## src/rtl/mc_control_if.sv

```systemverilog
`default_nettype none
// ============================================================================
// Module      : mc_control_if
// Description : Control/status bundle between the multicycle controller and
//               its datapath.
// Revision    : 1.0 - initial release
// ============================================================================
interface mc_control_if #(
    parameter int INSTR_WIDTH   = 32,
    parameter int ALUCTRL_WIDTH = 4,
    parameter int IMMSRC_WIDTH  = 3
);
    logic [INSTR_WIDTH-1:0]   Instruction;
    logic                     ZERO;
    logic                     mem_ready;
    logic                     PCWrite;
    logic                     AdrSrc;
    logic                     IRWrite;
    logic                     MemWrite;
    logic                     RegWrite;
    logic [1:0]               ResultSrc;
    logic [1:0]               ALUSrcA;
    logic [1:0]               ALUSrcB;
    logic [ALUCTRL_WIDTH-1:0] ALUctrl;
    logic [IMMSRC_WIDTH-1:0]  Immsrc;
    logic [3:0]               State_Out;
    logic                     instr_done;
    logic                     trap;
    logic [31:0]              instret;

    modport master (
        input  Instruction, ZERO, mem_ready,
        output PCWrite, AdrSrc, IRWrite, MemWrite, RegWrite, ResultSrc,
               ALUSrcA, ALUSrcB, ALUctrl, Immsrc, State_Out, instr_done,
               trap, instret
    );

    modport slave (
        output Instruction, ZERO, mem_ready,
        input  PCWrite, AdrSrc, IRWrite, MemWrite, RegWrite, ResultSrc,
               ALUSrcA, ALUSrcB, ALUctrl, Immsrc, State_Out, instr_done,
               trap, instret
    );
endinterface
`default_nettype wire

```

## src/rtl/mc_control.sv

```systemverilog
`default_nettype none
// ============================================================================
// Module      : mc_control
// Description : Multicycle RISC-V style Moore controller with memory wait
//               states, illegal-opcode trap and retired-instruction counter.
// Revision    : 1.0 - initial release
// ============================================================================
module mc_control #(
    parameter int INSTR_WIDTH   = 32,
    parameter int ALUCTRL_WIDTH = 4,
    parameter int IMMSRC_WIDTH  = 3
) (
    input  logic          clk,
    input  logic          rst,
    mc_control_if.master  bus
);
    typedef enum logic [3:0] {
        S_FETCH    = 4'd0,  S_DECODE = 4'd1,  S_MEMADR = 4'd2,  S_MEMREAD = 4'd3,
        S_MEMWB    = 4'd4,  S_MEMWRITE = 4'd5, S_EXECR = 4'd6,  S_EXECI   = 4'd7,
        S_ALUWB    = 4'd8,  S_BRANCH = 4'd9,  S_JAL    = 4'd10, S_LUI     = 4'd11,
        S_TRAP     = 4'd15
    } state_t;

    localparam logic [6:0] c_op_load   = 7'b0000011;
    localparam logic [6:0] c_op_store  = 7'b0100011;
    localparam logic [6:0] c_op_reg    = 7'b0110011;
    localparam logic [6:0] c_op_imm    = 7'b0010011;
    localparam logic [6:0] c_op_branch = 7'b1100011;
    localparam logic [6:0] c_op_jal    = 7'b1101111;
    localparam logic [6:0] c_op_lui    = 7'b0110111;

    localparam logic [ALUCTRL_WIDTH-1:0] c_alu_add = ALUCTRL_WIDTH'(0);
    localparam logic [ALUCTRL_WIDTH-1:0] c_alu_sub = ALUCTRL_WIDTH'(1);
    localparam logic [ALUCTRL_WIDTH-1:0] c_alu_and = ALUCTRL_WIDTH'(2);
    localparam logic [ALUCTRL_WIDTH-1:0] c_alu_or  = ALUCTRL_WIDTH'(3);
    localparam logic [ALUCTRL_WIDTH-1:0] c_alu_xor = ALUCTRL_WIDTH'(4);
    localparam logic [ALUCTRL_WIDTH-1:0] c_alu_sll = ALUCTRL_WIDTH'(5);
    localparam logic [ALUCTRL_WIDTH-1:0] c_alu_srl = ALUCTRL_WIDTH'(6);
    localparam logic [ALUCTRL_WIDTH-1:0] c_alu_slt = ALUCTRL_WIDTH'(7);

    localparam logic [IMMSRC_WIDTH-1:0] c_imm_i = IMMSRC_WIDTH'(0);
    localparam logic [IMMSRC_WIDTH-1:0] c_imm_s = IMMSRC_WIDTH'(1);
    localparam logic [IMMSRC_WIDTH-1:0] c_imm_b = IMMSRC_WIDTH'(2);
    localparam logic [IMMSRC_WIDTH-1:0] c_imm_j = IMMSRC_WIDTH'(3);
    localparam logic [IMMSRC_WIDTH-1:0] c_imm_u = IMMSRC_WIDTH'(4);

    // Only the operation subset the ALU provides: SLTU folds onto SLT, SRA onto SRL.
    function automatic logic [ALUCTRL_WIDTH-1:0] alu_op(input logic [2:0] f3,
                                                        input logic f7_5,
                                                        input logic is_reg);
        case (f3)
            3'b000:  alu_op = (is_reg && f7_5) ? c_alu_sub : c_alu_add;
            3'b001:  alu_op = c_alu_sll;
            3'b010:  alu_op = c_alu_slt;
            3'b011:  alu_op = c_alu_slt;
            3'b100:  alu_op = c_alu_xor;
            3'b101:  alu_op = c_alu_srl;
            3'b110:  alu_op = c_alu_or;
            default: alu_op = c_alu_and;
        endcase
    endfunction

    state_t                   r_state;
    state_t                   w_state_nxt;
    logic                     r_adr_src,   w_adr_src;
    logic                     r_mem_write, w_mem_write;
    logic                     r_reg_write, w_reg_write;
    logic                     r_pc_jump,   w_pc_jump;
    logic                     r_trap,      w_trap;
    logic [1:0]               r_result_src, w_result_src;
    logic [1:0]               r_alu_src_a,  w_alu_src_a;
    logic [1:0]               r_alu_src_b,  w_alu_src_b;
    logic [ALUCTRL_WIDTH-1:0] r_alu_ctrl,   w_alu_ctrl;
    logic [IMMSRC_WIDTH-1:0]  r_imm_src,    w_imm_src;
    logic                     r_instr_done;
    logic [31:0]              r_instret;

    logic [6:0] w_opcode;
    logic [2:0] w_funct3;
    logic       w_funct7_5;
    logic       w_retire;
    logic       w_branch_taken;
    logic       w_unused;

    assign w_opcode   = bus.Instruction[6:0];
    assign w_funct3   = bus.Instruction[14:12];
    assign w_funct7_5 = bus.Instruction[30];
    assign w_unused   = &{1'b0, bus.Instruction[INSTR_WIDTH-1:31],
                          bus.Instruction[29:15], bus.Instruction[11:7]};

    always_comb begin
        w_state_nxt = r_state;
        if (rst) begin
            w_state_nxt = S_FETCH;
        end else begin
            case (r_state)
                S_FETCH:    if (bus.mem_ready) w_state_nxt = S_DECODE;
                S_DECODE: begin
                    case (w_opcode)
                        c_op_load, c_op_store: w_state_nxt = S_MEMADR;
                        c_op_reg:              w_state_nxt = S_EXECR;
                        c_op_imm:              w_state_nxt = S_EXECI;
                        c_op_branch:           w_state_nxt = S_BRANCH;
                        c_op_jal:              w_state_nxt = S_JAL;
                        c_op_lui:              w_state_nxt = S_LUI;
                        default:               w_state_nxt = S_TRAP;
                    endcase
                end
                S_MEMADR:   w_state_nxt = (w_opcode == c_op_store) ? S_MEMWRITE : S_MEMREAD;
                S_MEMREAD:  if (bus.mem_ready) w_state_nxt = S_MEMWB;
                S_MEMWRITE: if (bus.mem_ready) w_state_nxt = S_FETCH;
                S_EXECR, S_EXECI, S_JAL, S_LUI:  w_state_nxt = S_ALUWB;
                S_MEMWB, S_ALUWB, S_BRANCH:      w_state_nxt = S_FETCH;
                default:    w_state_nxt = S_TRAP;
            endcase
        end
    end

    // Outputs are decoded from the next state so they come straight off flops.
    always_comb begin
        w_adr_src    = 1'b0;
        w_mem_write  = 1'b0;
        w_reg_write  = 1'b0;
        w_pc_jump    = 1'b0;
        w_trap       = 1'b0;
        w_result_src = 2'b00;
        w_alu_src_a  = 2'b00;
        w_alu_src_b  = 2'b00;
        w_alu_ctrl   = c_alu_add;
        w_imm_src    = c_imm_i;
        case (w_state_nxt)
            S_FETCH:    begin w_alu_src_b = 2'b10; w_result_src = 2'b10; end
            S_DECODE:   begin w_alu_src_a = 2'b01; w_alu_src_b = 2'b01; w_imm_src = c_imm_b; end
            S_MEMADR: begin
                w_alu_src_a = 2'b10;
                w_alu_src_b = 2'b01;
                w_imm_src   = (w_opcode == c_op_store) ? c_imm_s : c_imm_i;
            end
            S_MEMREAD:  w_adr_src = 1'b1;
            S_MEMWRITE: begin w_adr_src = 1'b1; w_mem_write = 1'b1; end
            S_MEMWB:    begin w_result_src = 2'b01; w_reg_write = 1'b1; end
            S_EXECR: begin
                w_alu_src_a = 2'b10;
                w_alu_ctrl  = alu_op(w_funct3, w_funct7_5, 1'b1);
            end
            S_EXECI: begin
                w_alu_src_a = 2'b10;
                w_alu_src_b = 2'b01;
                w_alu_ctrl  = alu_op(w_funct3, w_funct7_5, 1'b0);
            end
            S_ALUWB:    w_reg_write = 1'b1;
            S_BRANCH:   begin w_alu_src_a = 2'b10; w_alu_ctrl = c_alu_sub; end
            S_JAL: begin
                w_alu_src_a = 2'b01;
                w_alu_src_b = 2'b10;
                w_pc_jump   = 1'b1;
                w_imm_src   = c_imm_j;
            end
            S_LUI:      begin w_alu_src_a = 2'b10; w_alu_src_b = 2'b01; w_imm_src = c_imm_u; end
            S_TRAP:     w_trap = 1'b1;
            default:    ;
        endcase
    end

    assign w_retire = !rst && (w_state_nxt == S_FETCH) && (r_state != S_FETCH);

    always_ff @(posedge clk) begin
        r_state      <= w_state_nxt;
        r_adr_src    <= w_adr_src;
        r_mem_write  <= w_mem_write;
        r_reg_write  <= w_reg_write;
        r_pc_jump    <= w_pc_jump;
        r_trap       <= w_trap;
        r_result_src <= w_result_src;
        r_alu_src_a  <= w_alu_src_a;
        r_alu_src_b  <= w_alu_src_b;
        r_alu_ctrl   <= w_alu_ctrl;
        r_imm_src    <= w_imm_src;
        if (rst) begin
            r_instr_done <= 1'b0;
            r_instret    <= 32'd0;
        end else begin
            r_instr_done <= w_retire;
            if (w_retire) r_instret <= r_instret + 32'd1;
        end
    end

    // beq/bne resolve from the live ZERO flag; other funct3 never redirect.
    assign w_branch_taken = ((w_funct3 == 3'b000) &&  bus.ZERO) ||
                            ((w_funct3 == 3'b001) && !bus.ZERO);

    assign bus.IRWrite    = (r_state == S_FETCH) && bus.mem_ready;
    assign bus.PCWrite    = r_pc_jump || ((r_state == S_FETCH) && bus.mem_ready) ||
                            ((r_state == S_BRANCH) && w_branch_taken);
    assign bus.AdrSrc     = r_adr_src;
    assign bus.MemWrite   = r_mem_write;
    assign bus.RegWrite   = r_reg_write;
    assign bus.ResultSrc  = r_result_src;
    assign bus.ALUSrcA    = r_alu_src_a;
    assign bus.ALUSrcB    = r_alu_src_b;
    assign bus.ALUctrl    = r_alu_ctrl;
    assign bus.Immsrc     = r_imm_src;
    assign bus.State_Out  = r_state;
    assign bus.instr_done = r_instr_done;
    assign bus.trap       = r_trap;
    assign bus.instret    = r_instret;
endmodule
`default_nettype wire

```

## src/flat_wrapper.sv

```systemverilog
// flat-port wrapper written by rule: the top's interface ports become plain ports
module mc_control_flat 
#(
    parameter int INSTR_WIDTH   = 32,
    parameter int ALUCTRL_WIDTH = 4,
    parameter int IMMSRC_WIDTH  = 3
)
  (clk, rst, bus_Instruction, bus_ZERO, bus_mem_ready, bus_PCWrite, bus_AdrSrc, bus_IRWrite, bus_MemWrite, bus_RegWrite, bus_ResultSrc, bus_ALUSrcA, bus_ALUSrcB, bus_ALUctrl, bus_Immsrc, bus_State_Out, bus_instr_done, bus_trap, bus_instret);
  mc_control_if #(.INSTR_WIDTH(INSTR_WIDTH), .ALUCTRL_WIDTH(ALUCTRL_WIDTH), .IMMSRC_WIDTH(IMMSRC_WIDTH)) bus_i ();
  input  logic clk;
  input  logic rst;
  input wire logic [$bits(bus_i.Instruction)-1:0] bus_Instruction;
  input wire logic [$bits(bus_i.ZERO)-1:0] bus_ZERO;
  input wire logic [$bits(bus_i.mem_ready)-1:0] bus_mem_ready;
  output wire logic [$bits(bus_i.PCWrite)-1:0] bus_PCWrite;
  output wire logic [$bits(bus_i.AdrSrc)-1:0] bus_AdrSrc;
  output wire logic [$bits(bus_i.IRWrite)-1:0] bus_IRWrite;
  output wire logic [$bits(bus_i.MemWrite)-1:0] bus_MemWrite;
  output wire logic [$bits(bus_i.RegWrite)-1:0] bus_RegWrite;
  output wire logic [$bits(bus_i.ResultSrc)-1:0] bus_ResultSrc;
  output wire logic [$bits(bus_i.ALUSrcA)-1:0] bus_ALUSrcA;
  output wire logic [$bits(bus_i.ALUSrcB)-1:0] bus_ALUSrcB;
  output wire logic [$bits(bus_i.ALUctrl)-1:0] bus_ALUctrl;
  output wire logic [$bits(bus_i.Immsrc)-1:0] bus_Immsrc;
  output wire logic [$bits(bus_i.State_Out)-1:0] bus_State_Out;
  output wire logic [$bits(bus_i.instr_done)-1:0] bus_instr_done;
  output wire logic [$bits(bus_i.trap)-1:0] bus_trap;
  output wire logic [$bits(bus_i.instret)-1:0] bus_instret;
  assign bus_i.Instruction = bus_Instruction;
  assign bus_i.ZERO = bus_ZERO;
  assign bus_i.mem_ready = bus_mem_ready;
  assign bus_PCWrite = bus_i.PCWrite;
  assign bus_AdrSrc = bus_i.AdrSrc;
  assign bus_IRWrite = bus_i.IRWrite;
  assign bus_MemWrite = bus_i.MemWrite;
  assign bus_RegWrite = bus_i.RegWrite;
  assign bus_ResultSrc = bus_i.ResultSrc;
  assign bus_ALUSrcA = bus_i.ALUSrcA;
  assign bus_ALUSrcB = bus_i.ALUSrcB;
  assign bus_ALUctrl = bus_i.ALUctrl;
  assign bus_Immsrc = bus_i.Immsrc;
  assign bus_State_Out = bus_i.State_Out;
  assign bus_instr_done = bus_i.instr_done;
  assign bus_trap = bus_i.trap;
  assign bus_instret = bus_i.instret;
  mc_control #(.INSTR_WIDTH(INSTR_WIDTH), .ALUCTRL_WIDTH(ALUCTRL_WIDTH), .IMMSRC_WIDTH(IMMSRC_WIDTH)) u_core (.clk(clk), .rst(rst), .bus(bus_i));
endmodule
```

## config.mk

```make
export PLATFORM = asap7
export DESIGN_NAME = mc_control_flat
export DESIGN_NICKNAME = d
export VERILOG_FILES = /design/src/rtl/mc_control_if.sv /design/src/rtl/mc_control.sv /design/src/flat_wrapper.sv
export SDC_FILE = /design/constraint.sdc
export NUM_CORES = 1
export LEC_CHECK = 0
export ABC_AREA = 1
export BUFFER_PORTS_ARGS = -buffer_cell BUFx2_ASAP7_75t_R
export CORE_MARGIN = 0.75
export CORE_UTILIZATION = 30
export CORNER = TC
export DETAILED_ROUTE_END_ITERATION = 10
export PLACE_DENSITY = 0.58
export SYNTH_ARGS = -nofsm -noshare
export SYNTH_HDL_FRONTEND = slang
export SYNTH_SLANG_ARGS = --single-unit
```

## constraint.sdc

```tcl
# times in ps, capacitances in fF
create_clock -name clk -period 540 [get_ports clk]
set_input_delay 108 -clock clk [delete_from_list [all_inputs] [get_ports clk]]
set_output_delay 108 -clock clk [all_outputs]
set_load 5 [all_outputs]
```

==> out/qor.yml, run 1 <==
setup_path:
  critPathRequiredTime_ps: 587
  r2r_cells: 12
  crit_path_max_fanout: 33
  worstPathArrival_ps: 454
  cp-end-kind: "register"
  r2r_slack_ps: 133
  path_class: "register to register"
  crit_start: "u_core.bus.State_Out[2]"
  reg2reg_to: "u_core.bus.instret[27]"
  cp-start-kind: "register"
  r2r-start: "u_core.bus.State_Out[2]"
routing:
  wirelength_um: 908
  antenna_left: 0
  drc: 0
  drtIter0Drc: 41
  firstDrtPassIters: 2
  num_vias: 3359
  viasPerCell: 5.63
  wire_per_inst_um: 1.52
logic_synthesis:
  yosys.area.top_type: "DFFHQNx1"
  synth.avg_cell_area_um2: 0.116
  async_flop_share_pct: 0
  synth_ff_type: "DFFHQNx1"
  synthDistinctLibCells: 30
  synth_seq_area_share_pct: 31.3
  synth.area.top_cells: "DFFHQNx1, NAND2x1, AOI21x1"
  syn_inst: 436
  yosysTopAreaCellShare_pct: 31.3
  syn-num-nets: 472
  yosys_warnings: 1
  synth_area_um2: 50.4
  synth-seq-cells: 54
final_layout:
  final_area_um2: 58.7
  syn_to_final_growth_pct: 16.4
  drive_gt1_share_pct: 25.4
  utilization_pct: 35.8
  seq_area_um2: 15.7
  nNetsFinal: 539
  antenna_cells: 0
  nFillCells: 839
  multi_input_area_um2: 29.6
floorplanning:
  die_h_um: 14.5
  die-width_um: 14.5
  core_region_area_um2: 164
  start_util_pct: 30.8
  core.rowCount: 47
  die_area_um2: 209
  io_pins: 92
clock_tree:
  clockBufferDepth: 2
  root_buffer: "BUFx4"
  cts_max_level: 2
  postCtsResizedCells: 0
  clock-sinks: 54
  numCtsBuffers: 5
  clk_latency_ps: 61
  cts_hold_buf: 0
  cts_tree: "built"
  cts_setup_buffers: 0
  path_clk_slew_ps: 32
power_and_ir_drop:
  leakagePower_nw: 52.7
  design_power_total_w: 0.000469
  p_per_area_nw_per_um2: 8000
  peakVddDrop_uv: 2570
sta:
  post-route-period-util_pct: 75.4
  hold_violations: 0
  tns_ps: 0
  skew_ps: 4.58
  maxSlewHeadroom_pct: 52.5
  rsz0062_at_grt: "false"
  worstMarginPinSlew_ps: 152
  fin_crit_ps: 407
  clock.fmax_ghz: 2.46
  final-setup-viol-count: 0
  slew_violations: 0
  whs_ps: 74.2
min_path:
  hold_path_class: "register to register"
  min_from: "u_core.bus.instret[31]"
  min_to: "u_core.bus.instret[31]"
  min_path_cells: 3
global_routing:
  grt_pass1_wl_mm: 1.54
  gr-usage-all-layers_pct: 5.63
  overflow: 0
  grt_pass1_vias: 3474
  grt_max_degree: 35
flow_run:
  cap_violations: 0
placed_design:
  gp_congestion: 0.495
  dp_hpwl_um: 702
  placedInstanceArea_um2: 57.3
  portBuffers: 69
run_status:
  outcome: "complete, no violations"
## power by group
| part | switching [W] | internal [W] |
|---|---|---|
| clock network | 0.0000398 | 0.0000537 |
| registers | 0.0000104 | 0.000147 |
| logic | 0.000155 | 0.0000631 |
| total | 0.000205 | 0.000264 |
## state kept, by name, summed over array words and instances (netlist names), 2 cells and up
register              count
u_core.bus.ResultSrc      2
u_core.bus.instret       32
u_core.bus.State_Out      4
u_core.bus.ALUctrl        3
u_core.bus.ALUSrcB        2
u_core.bus.ALUSrcA        2
u_core.bus.Immsrc         3
## cells by family after synthesis
logic type,synth area share [%]
flip-flops,31.3
AND/OR/NAND/NOR,35.6
buffers and inverters,9.84
AO/OA/AOI/OAI,14.6
other,0.0868
XOR/XNOR,8.60
## worst max-delay path by stage
stage / endpoint / slack [ps] / cells past startpoint
after floorplan: u_core.bus.instret[10] / 156 / 12
after global placement: u_core.bus.instret[4] / 86 / 13
after detailed placement: u_core.bus.instret[1] / 84 / 13
after global routing: u_core.bus.instret[26] / 111 / 10
final: u_core.bus.instret[27] / 133 / 12
after CTS: u_core.bus.instret[26] / 133 / 10
## layout make-up
class	instances	area share, %
Timing Repair Buffer	72	9.12
Clock buffer	7	2.36
Tap cell	94	4.67
Multi-Input combinational cell	284	50.5
Tie cell	1	0.0746
Inverter	85	6.41
Sequential cell	54	26.8
## metrics by stage
stage	setup WS, ps	instances
floorplan	156	436
global placement	86.0	590
detailed placement	83.7	590
CTS	133	597
global route	111	597
finish	133	597
## per-layer routing
metal | GRT usage, % | up-vias | part of all wire, % | wire length, um
M3 | 11.9 | 116 | 51 | 459
M4 | 2.05 | 35 | 6.6 | 60
M6 | 0 | 0 | 0 | 0
M1 | - | 1455 | - | -
M7 | 0 | - | 0 | 0
M5 | 1.44 | 0 | 2.4 | 22
M2 | 11.9 | 1753 | 40 | 365
## critical path, stage by stage (launching register included)
cell	delay, ps
DFFHQNx1	74
NAND2x1	33
NOR2x1	17
NAND2x1	24
NAND2x1	15
NOR2x1	13
NAND2x1	12
OAI21x1	37
NAND2x2	27
NOR3x1	17
BUFx3	63
OAI21x1	29
AOI21x1	16
## synth_stat cells (all sizes together), types with 2 or more instances
cell type / number
AND2: 10
AND3: 15
AND4: 4
AND5: 2
AO21: 6
AOI21: 38
BUF: 12
DFFHQN: 54
INV: 85
NAND2: 99
NAND3: 5
NOR2: 47
NOR3: 5
OA21: 3
OAI21: 13
OR3: 4
XOR2: 27
## placed cells by master (no fill, tap or decap), types with 5 or more instances in the layout
cell type,count
AND2x2,10
AND3x1,15
AO21x1,6
AOI21x1,38
BUFx2,69
BUFx4,5
DFFHQNx1,54
INVx1,82
NAND2x1,97
NAND3x1,5
NOR2x1,46
NOR3x1,5
OAI21x1,13
XOR2x2,27
Note: power is estimated with default switching activity, not from simulation.
==> run 2: changes to the inputs <==
--- a/config.mk
+++ b/config.mk
@@ -5,13 +5,13 @@
 export SDC_FILE = /design/constraint.sdc
 export NUM_CORES = 1
 export LEC_CHECK = 0
-export ABC_AREA = 1
+export ABC_AREA = 0
 export BUFFER_PORTS_ARGS = -buffer_cell BUFx2_ASAP7_75t_R
 export CORE_MARGIN = 0.75
 export CORE_UTILIZATION = 30
 export CORNER = TC
 export DETAILED_ROUTE_END_ITERATION = 10
-export PLACE_DENSITY = 0.58
+export PLACE_DENSITY = 0.61
 export SYNTH_ARGS = -nofsm -noshare
 export SYNTH_HDL_FRONTEND = slang
 export SYNTH_SLANG_ARGS = --single-unit
==> constraint.sdc (replaced) <==
# times in ps, capacitances in fF
create_clock -name clk -period 370 [get_ports clk]
set_input_delay 74 -clock clk [delete_from_list [all_inputs] [get_ports clk]]
set_output_delay 74 -clock clk [all_outputs]
set_load 5 [all_outputs]
==> out/qor.yml, run 2 <==
run_status:
  outcome: "complete, no violations"
floorplanning:
  io_pins: 92
  core.rowCount: 43
  start_util_pct: 30.6
  die_area_um2: 176
  die_h_um: 13.3
  die-width_um: 13.3
  core_region_area_um2: 136
sta:
  tns_ps: 0
  hold_violations: 0
  skew_ps: 3.60
  fin_ws_ps: 10.7
  whs_ps: 39.8
  final-setup-viol-count: 0
  clock.fmax_ghz: 2.78
  post-route-period-util_pct: 97.1
  slew_violations: 0
  worstMarginPinSlew_ps: 63.4
  rsz0062_at_grt: "true"
  maxSlewHeadroom_pct: 80.2
  fin_crit_ps: 359
routing:
  route.m3.wl_um: 415
  dr_wl_m4_um: 72
  drtIter0Drc: 35
  firstDrtPassIters: 2
  wl_m2_um: 359
  wirelength_um: 870
  drc: 0
  num_vias: 3249
  antenna_left: 0
  viasPerCell: 6.11
  wire_per_inst_um: 1.64
logic_synthesis:
  yosysTopAreaCellShare_pct: 37.9
  yosys_warnings: 1
  ys_top_cells_by_count: "INVx1, DFFHQNx1, AND3x1"
  yosys.area.top_type: "DFFHQNx1"
  async_flop_share_pct: 0
  synth-seq-cells: 54
  synth_seq_area_share_pct: 37.9
  syn-num-nets: 378
  syn_inst: 342
  synth_area_um2: 41.6
  yosysMostFrequentCell: "INVx1"
  synth.avg_cell_area_um2: 0.122
  synthDistinctLibCells: 38
  synth.area.top_cells: "DFFHQNx1, INVx1, AND3x1"
  synth_ff_type: "DFFHQNx1"
setup_path:
  crit_family: "simple AND/OR/NAND/NOR gates"
  worstPathArrival_ps: 408
  crit_path_max_fanout: 7
  r2r_slack_ps: 11
  reg2reg_to: "u_core.bus.instret[31]"
  critPathRequiredTime_ps: 419
  slowest_delay_ps: 63
  cp-end-kind: "register"
  path_class: "register to register"
  r2r-start: "u_core.bus.instret[4]"
  cpMostUsedCell: "OR2x2"
  crit_end: "u_core.bus.instret[31]"
  crit_start: "u_core.bus.instret[4]"
  r2r_cells: 7
  path_depth: 7
  cp.buffers_inverters: 0
  cp_cell_sequence: "OR5x1 -> OR2x2 -> OR4x1 -> NOR2x1 -> AND5x1 -> AND4x2 -> OR2x2"
  slowest_stage: "AND5x1"
  cp-start-kind: "register"
clock_tree:
  cts_hold_buf: 0
  clk_latency_ps: 60
  root_buffer: "BUFx4"
  numCtsBuffers: 5
  clockBufferDepth: 2
  clock-sinks: 54
  cts_tree: "built"
  cts_max_level: 2
  path_clk_slew_ps: 31
placed_design:
  dp_slack_ps: -20.5
  portBuffers: 69
  gp_congestion: 0.542
  dp_hpwl_um: 662
  dp.cells: 520
power_and_ir_drop:
  leakagePower_nw: 53.0
  peakVddDrop_uv: 3240
  p_per_area_nw_per_um2: 13700
final_layout:
  syn_to_final_growth_pct: 28.2
  largest_register_ffs: 32
  final_cell_mix: "INVx1, BUFx2, DFFHQNx1"
  nFillCells: 703
  nNetsFinal: 481
  antenna_cells: 0
  drive_gt1_share_pct: 43.0
  final-instance-count-excl-fill: 532
global_routing:
  overflow: 0
  grt_pass1_vias: 3117
  grt_max_degree: 30
  gr-usage-all-layers_pct: 5.92
  grt_pass1_wl_mm: 1.38
flow_run:
  cap_violations: 0
min_path:
  hold_path_class: "primary input to register"
-- run 2: changes by cell type after synthesis, sizes merged, moves of 14 or more --
cell | previous run | this run
NAND2 | 99 | 4
AOI21 | 38 | 9
NOR2 | 47 | 18
XOR2 | 27 | 2
INV | 85 | 71
-- run 2: layout make-up --
| cell class | instances | area (um^2) | share of cell area [%] |
|---|---|---|---|
| clock inverters | 1 | 0.0729 | 0.137 |
| well taps | 86 | 2.51 | 4.71 |
| tie cells | 1 | 0.0437 | 0.0821 |
| clock buffers | 7 | 1.39 | 2.60 |
| repair buffers | 109 | 8.82 | 16.6 |
| flip-flops and latches | 54 | 15.7 | 29.5 |
| multi-input cells | 203 | 21.6 | 40.5 |
| inverters | 71 | 3.13 | 5.88 |
-- run 2: kinds of logic after synthesis --
family,after synthesis,share of synthesized area [%]
flip-flops,54,37.9
other,1,0.105
AND/OR/NAND/NOR,134,31.6
XOR/XNOR,13,5.01
adder cells (fa/ha/maj),1,0.316
buffers and inverters,85,10.4
AO/OA/AOI/OAI,54,14.7
-- run 2: worst min path at each step --
stage | from | endpoint | depth (start not counted)
after floorplan | u_core.bus.instret[24] | u_core.bus.instret[24] | 1
after global placement | u_core.bus.instret[24] | u_core.bus.instret[24] | 1
after detailed placement | u_core.bus.instret[24] | u_core.bus.instret[24] | 1
after CTS | bus_Instruction[14] | u_core.bus.ALUctrl[2] | 3
after global routing | bus_Instruction[14] | u_core.bus.ALUctrl[2] | 3
final | bus_Instruction[14] | u_core.bus.ALUctrl[2] | 3
-- run 2: per-stage QoR --
step	total power (W)	instance area (um^2)	util [%]
2_1_floorplan	0.000505	41.6	-
3_3_place_gp	0.000590	51.4	37.8
3_5_place_dp	0.000592	51.4	37.8
4_1_cts	0.000725	52.8	38.8
5_1_grt	0.000757	53.3	39.2
6_report	0.000731	53.3	39.2
-- run 2: report_power, final --
| group | leakage, nW | switching (W) | total (W) | internal [W] |
|---|---|---|---|---|
| clock | 2.11 | 0.0000586 | 0.000138 | 0.0000794 |
| combinational | 39.0 | 0.000202 | 0.000365 | 0.000163 |
| sequential | 11.9 | 0.0000134 | 0.000227 | 0.000214 |
-- run 2: timing repair --
item | in CTS | in global routing
resized for setup | 0 | 3
gates cloned | 0 | 1
hold endpoints to repair | 0 | 0
endpoints found under the setup margin | 1 | 12
setup buffers | 0 | 3
pin swaps | 1 | 3
-- run 2: routing by layer --
| metal | track usage, % | vias up | part of all wire [%] |
|---|---|---|---|
| M5 | 1.56 | 0 | 2.8 |
| M4 | 2.23 | 40 | 8.3 |
| M6 | 0 | 0 | 0 |
| M7 | 0 | - | 0 |
| M2 | 13.1 | 1681 | 41 |
| M1 | - | 1360 | - |
| M3 | 11.9 | 168 | 48 |
-- run 2: worst reg2reg max path, stage by stage, from the launching register on --
cell	delay (ps)
DFFHQNx1	57
OR5x1	59
OR2x2	33
OR4x1	49
NOR2x1	26
AND5x1	63
AND4x2	42
OR2x2	19
==> run 3: changes to the inputs <==
--- a/config.mk
+++ b/config.mk
@@ -11,7 +11,7 @@
 export CORE_UTILIZATION = 30
 export CORNER = TC
 export DETAILED_ROUTE_END_ITERATION = 10
-export PLACE_DENSITY = 0.61
+export PLACE_DENSITY = 0.58
 export SYNTH_ARGS = -nofsm -noshare
 export SYNTH_HDL_FRONTEND = slang
 export SYNTH_SLANG_ARGS = --single-unit
==> out/qor.yml, run 3 (synthesized netlist as in run 2, its figures left out) <==
run_status:
  outcome: "complete, no violations"
global_routing:
  gr-usage-all-layers_pct: 5.88
  grt_max_degree: 29
  grt_pass1_vias: 3107
  grt_pass1_wl_mm: 1.38
  overflow: 0
placed_design:
  placedInstanceArea_um2: 50.9
  portBuffers: 69
  gp_congestion: 0.555
  dp_hpwl_um: 647
  dp.cells: 516
sta:
  hold_violations: 0
  post-route-period-util_pct: 97.2
  skew_ps: 4.14
  final-setup-viol-count: 0
  rsz0062_at_grt: "false"
  worstMarginPinSlew_ps: 75.5
  maxSlewHeadroom_pct: 76.4
  clock.fmax_ghz: 2.78
  slew_violations: 0
  fin_crit_ps: 360
setup_path:
  critPathRequiredTime_ps: 430
  worstPathArrival_ps: 419
  crit_path_max_fanout: 13
  cp-end-kind: "register"
  path_class: "register to register"
  cp-start-kind: "register"
clock_tree:
  cts_max_level: 2
  numCtsBuffers: 5
  cts_hold_buf: 0
  root_buffer: "BUFx4"
  clockBufferDepth: 2
  path_clk_slew_ps: 31
  cts_tree: "built"
  clock-sinks: 54
  clk_latency_ps: 60
final_layout:
  nNetsFinal: 477
  utilization_pct: 38.3
  antenna_cells: 0
  final-instance-count-excl-fill: 528
  syn_to_final_growth_pct: 25.4
  drive_gt1_share_pct: 42.8
  final_cell_mix: "INVx1, BUFx2, DFFHQNx1"
  final_area_um2: 52.1
  largest_register_ffs: 32
floorplanning:
  core.rowCount: 43
  die_area_um2: 176
  start_util_pct: 30.6
  core_region_area_um2: 136
  io_pins: 92
  die_h_um: 13.3
  die-width_um: 13.3
routing:
  viasPerCell: 6.08
  dr_wl_m4_um: 58
  num_vias: 3210
  drtIter0Drc: 53
  antenna_left: 0
  wire_per_inst_um: 1.60
  wirelength_um: 845
  route.m3.wl_um: 390
  drc: 0
  firstDrtPassIters: 4
  wl_m2_um: 365
power_and_ir_drop:
  leakagePower_nw: 50.8
  peakVddDrop_uv: 3620
  p_per_area_nw_per_um2: 13100
  design_power_total_w: 0.000684
min_path:
  hold_path_class: "primary input to register"
flow_run:
  cap_violations: 0
==> run 3: layout make-up <==
type                    count  area (um^2)
multi-input cells         202         21.5
repair buffers            106         8.33
clock buffers               6        0.714
flip-flops and latches     54         15.7
well taps                  86         2.51
clock inverters             2        0.190
fillers                   694         83.9
inverters                  71         3.13
tie cells                   1       0.0437
==> run 3: worst max-delay path, cell delays in order, from the launching register on <==
cell	delay, ps
DFFHQNx1	69
OR5x1	57
OR2x2	33
OR4x1	50
NOR2x1	21
AND5x2	55
BUFx3	30
AOI211x1	15
OR2x2	25
==> run 3: report_power, final <==
group / internal (W) / switching (W)
sequential: 0.000214 / 0.0000124
combinational: 0.000161 / 0.000198
clock: 0.0000392 / 0.0000590
==> run 3: path summary, 6_finish.rpt <==
check	from	slack [ps]	endpoint	cells past startpoint
hold / removal	bus_Instruction[14]	39	u_core.bus.ALUctrl[2]	3
hold reg to reg	u_core.bus.instret[24]	58	u_core.bus.instret[24]	1
setup reg to reg	u_core.bus.instret[1]	10	u_core.bus.instret[31]	8
setup / recovery	u_core.bus.instret[1]	10	u_core.bus.instret[31]	8
==> run 3: metal layers <==
layer  GRT usage, %  share of wire [%]  up-vias
M6                0                  0        0
M3             11.5                 46      146
M1                -                  -     1348
M7                0                  0        -
M4             2.05                6.9       45
M2             13.3                 43     1671
M5             1.89                3.7        0
==> run 3: per-stage QoR <==
stage	setup WS [ps]	TNS, ps	hold slack, ps
6_report	10.3	0	39.0
5_1_grt	0.820	0	37.3
2_1_floorplan	15.4	0	56.6
3_5_place_dp	-12.9	-119	57.8
4_1_cts	0.975	0	37.9
3_3_place_gp	-11.3	-83.6	58.4
==> run 3: repair_timing <==
item / 4_1_cts / 5_1_grt
setup endpoints to repair: 0 / 6
gates resized for setup: 0 / 1
setup buffers: 0 / 4
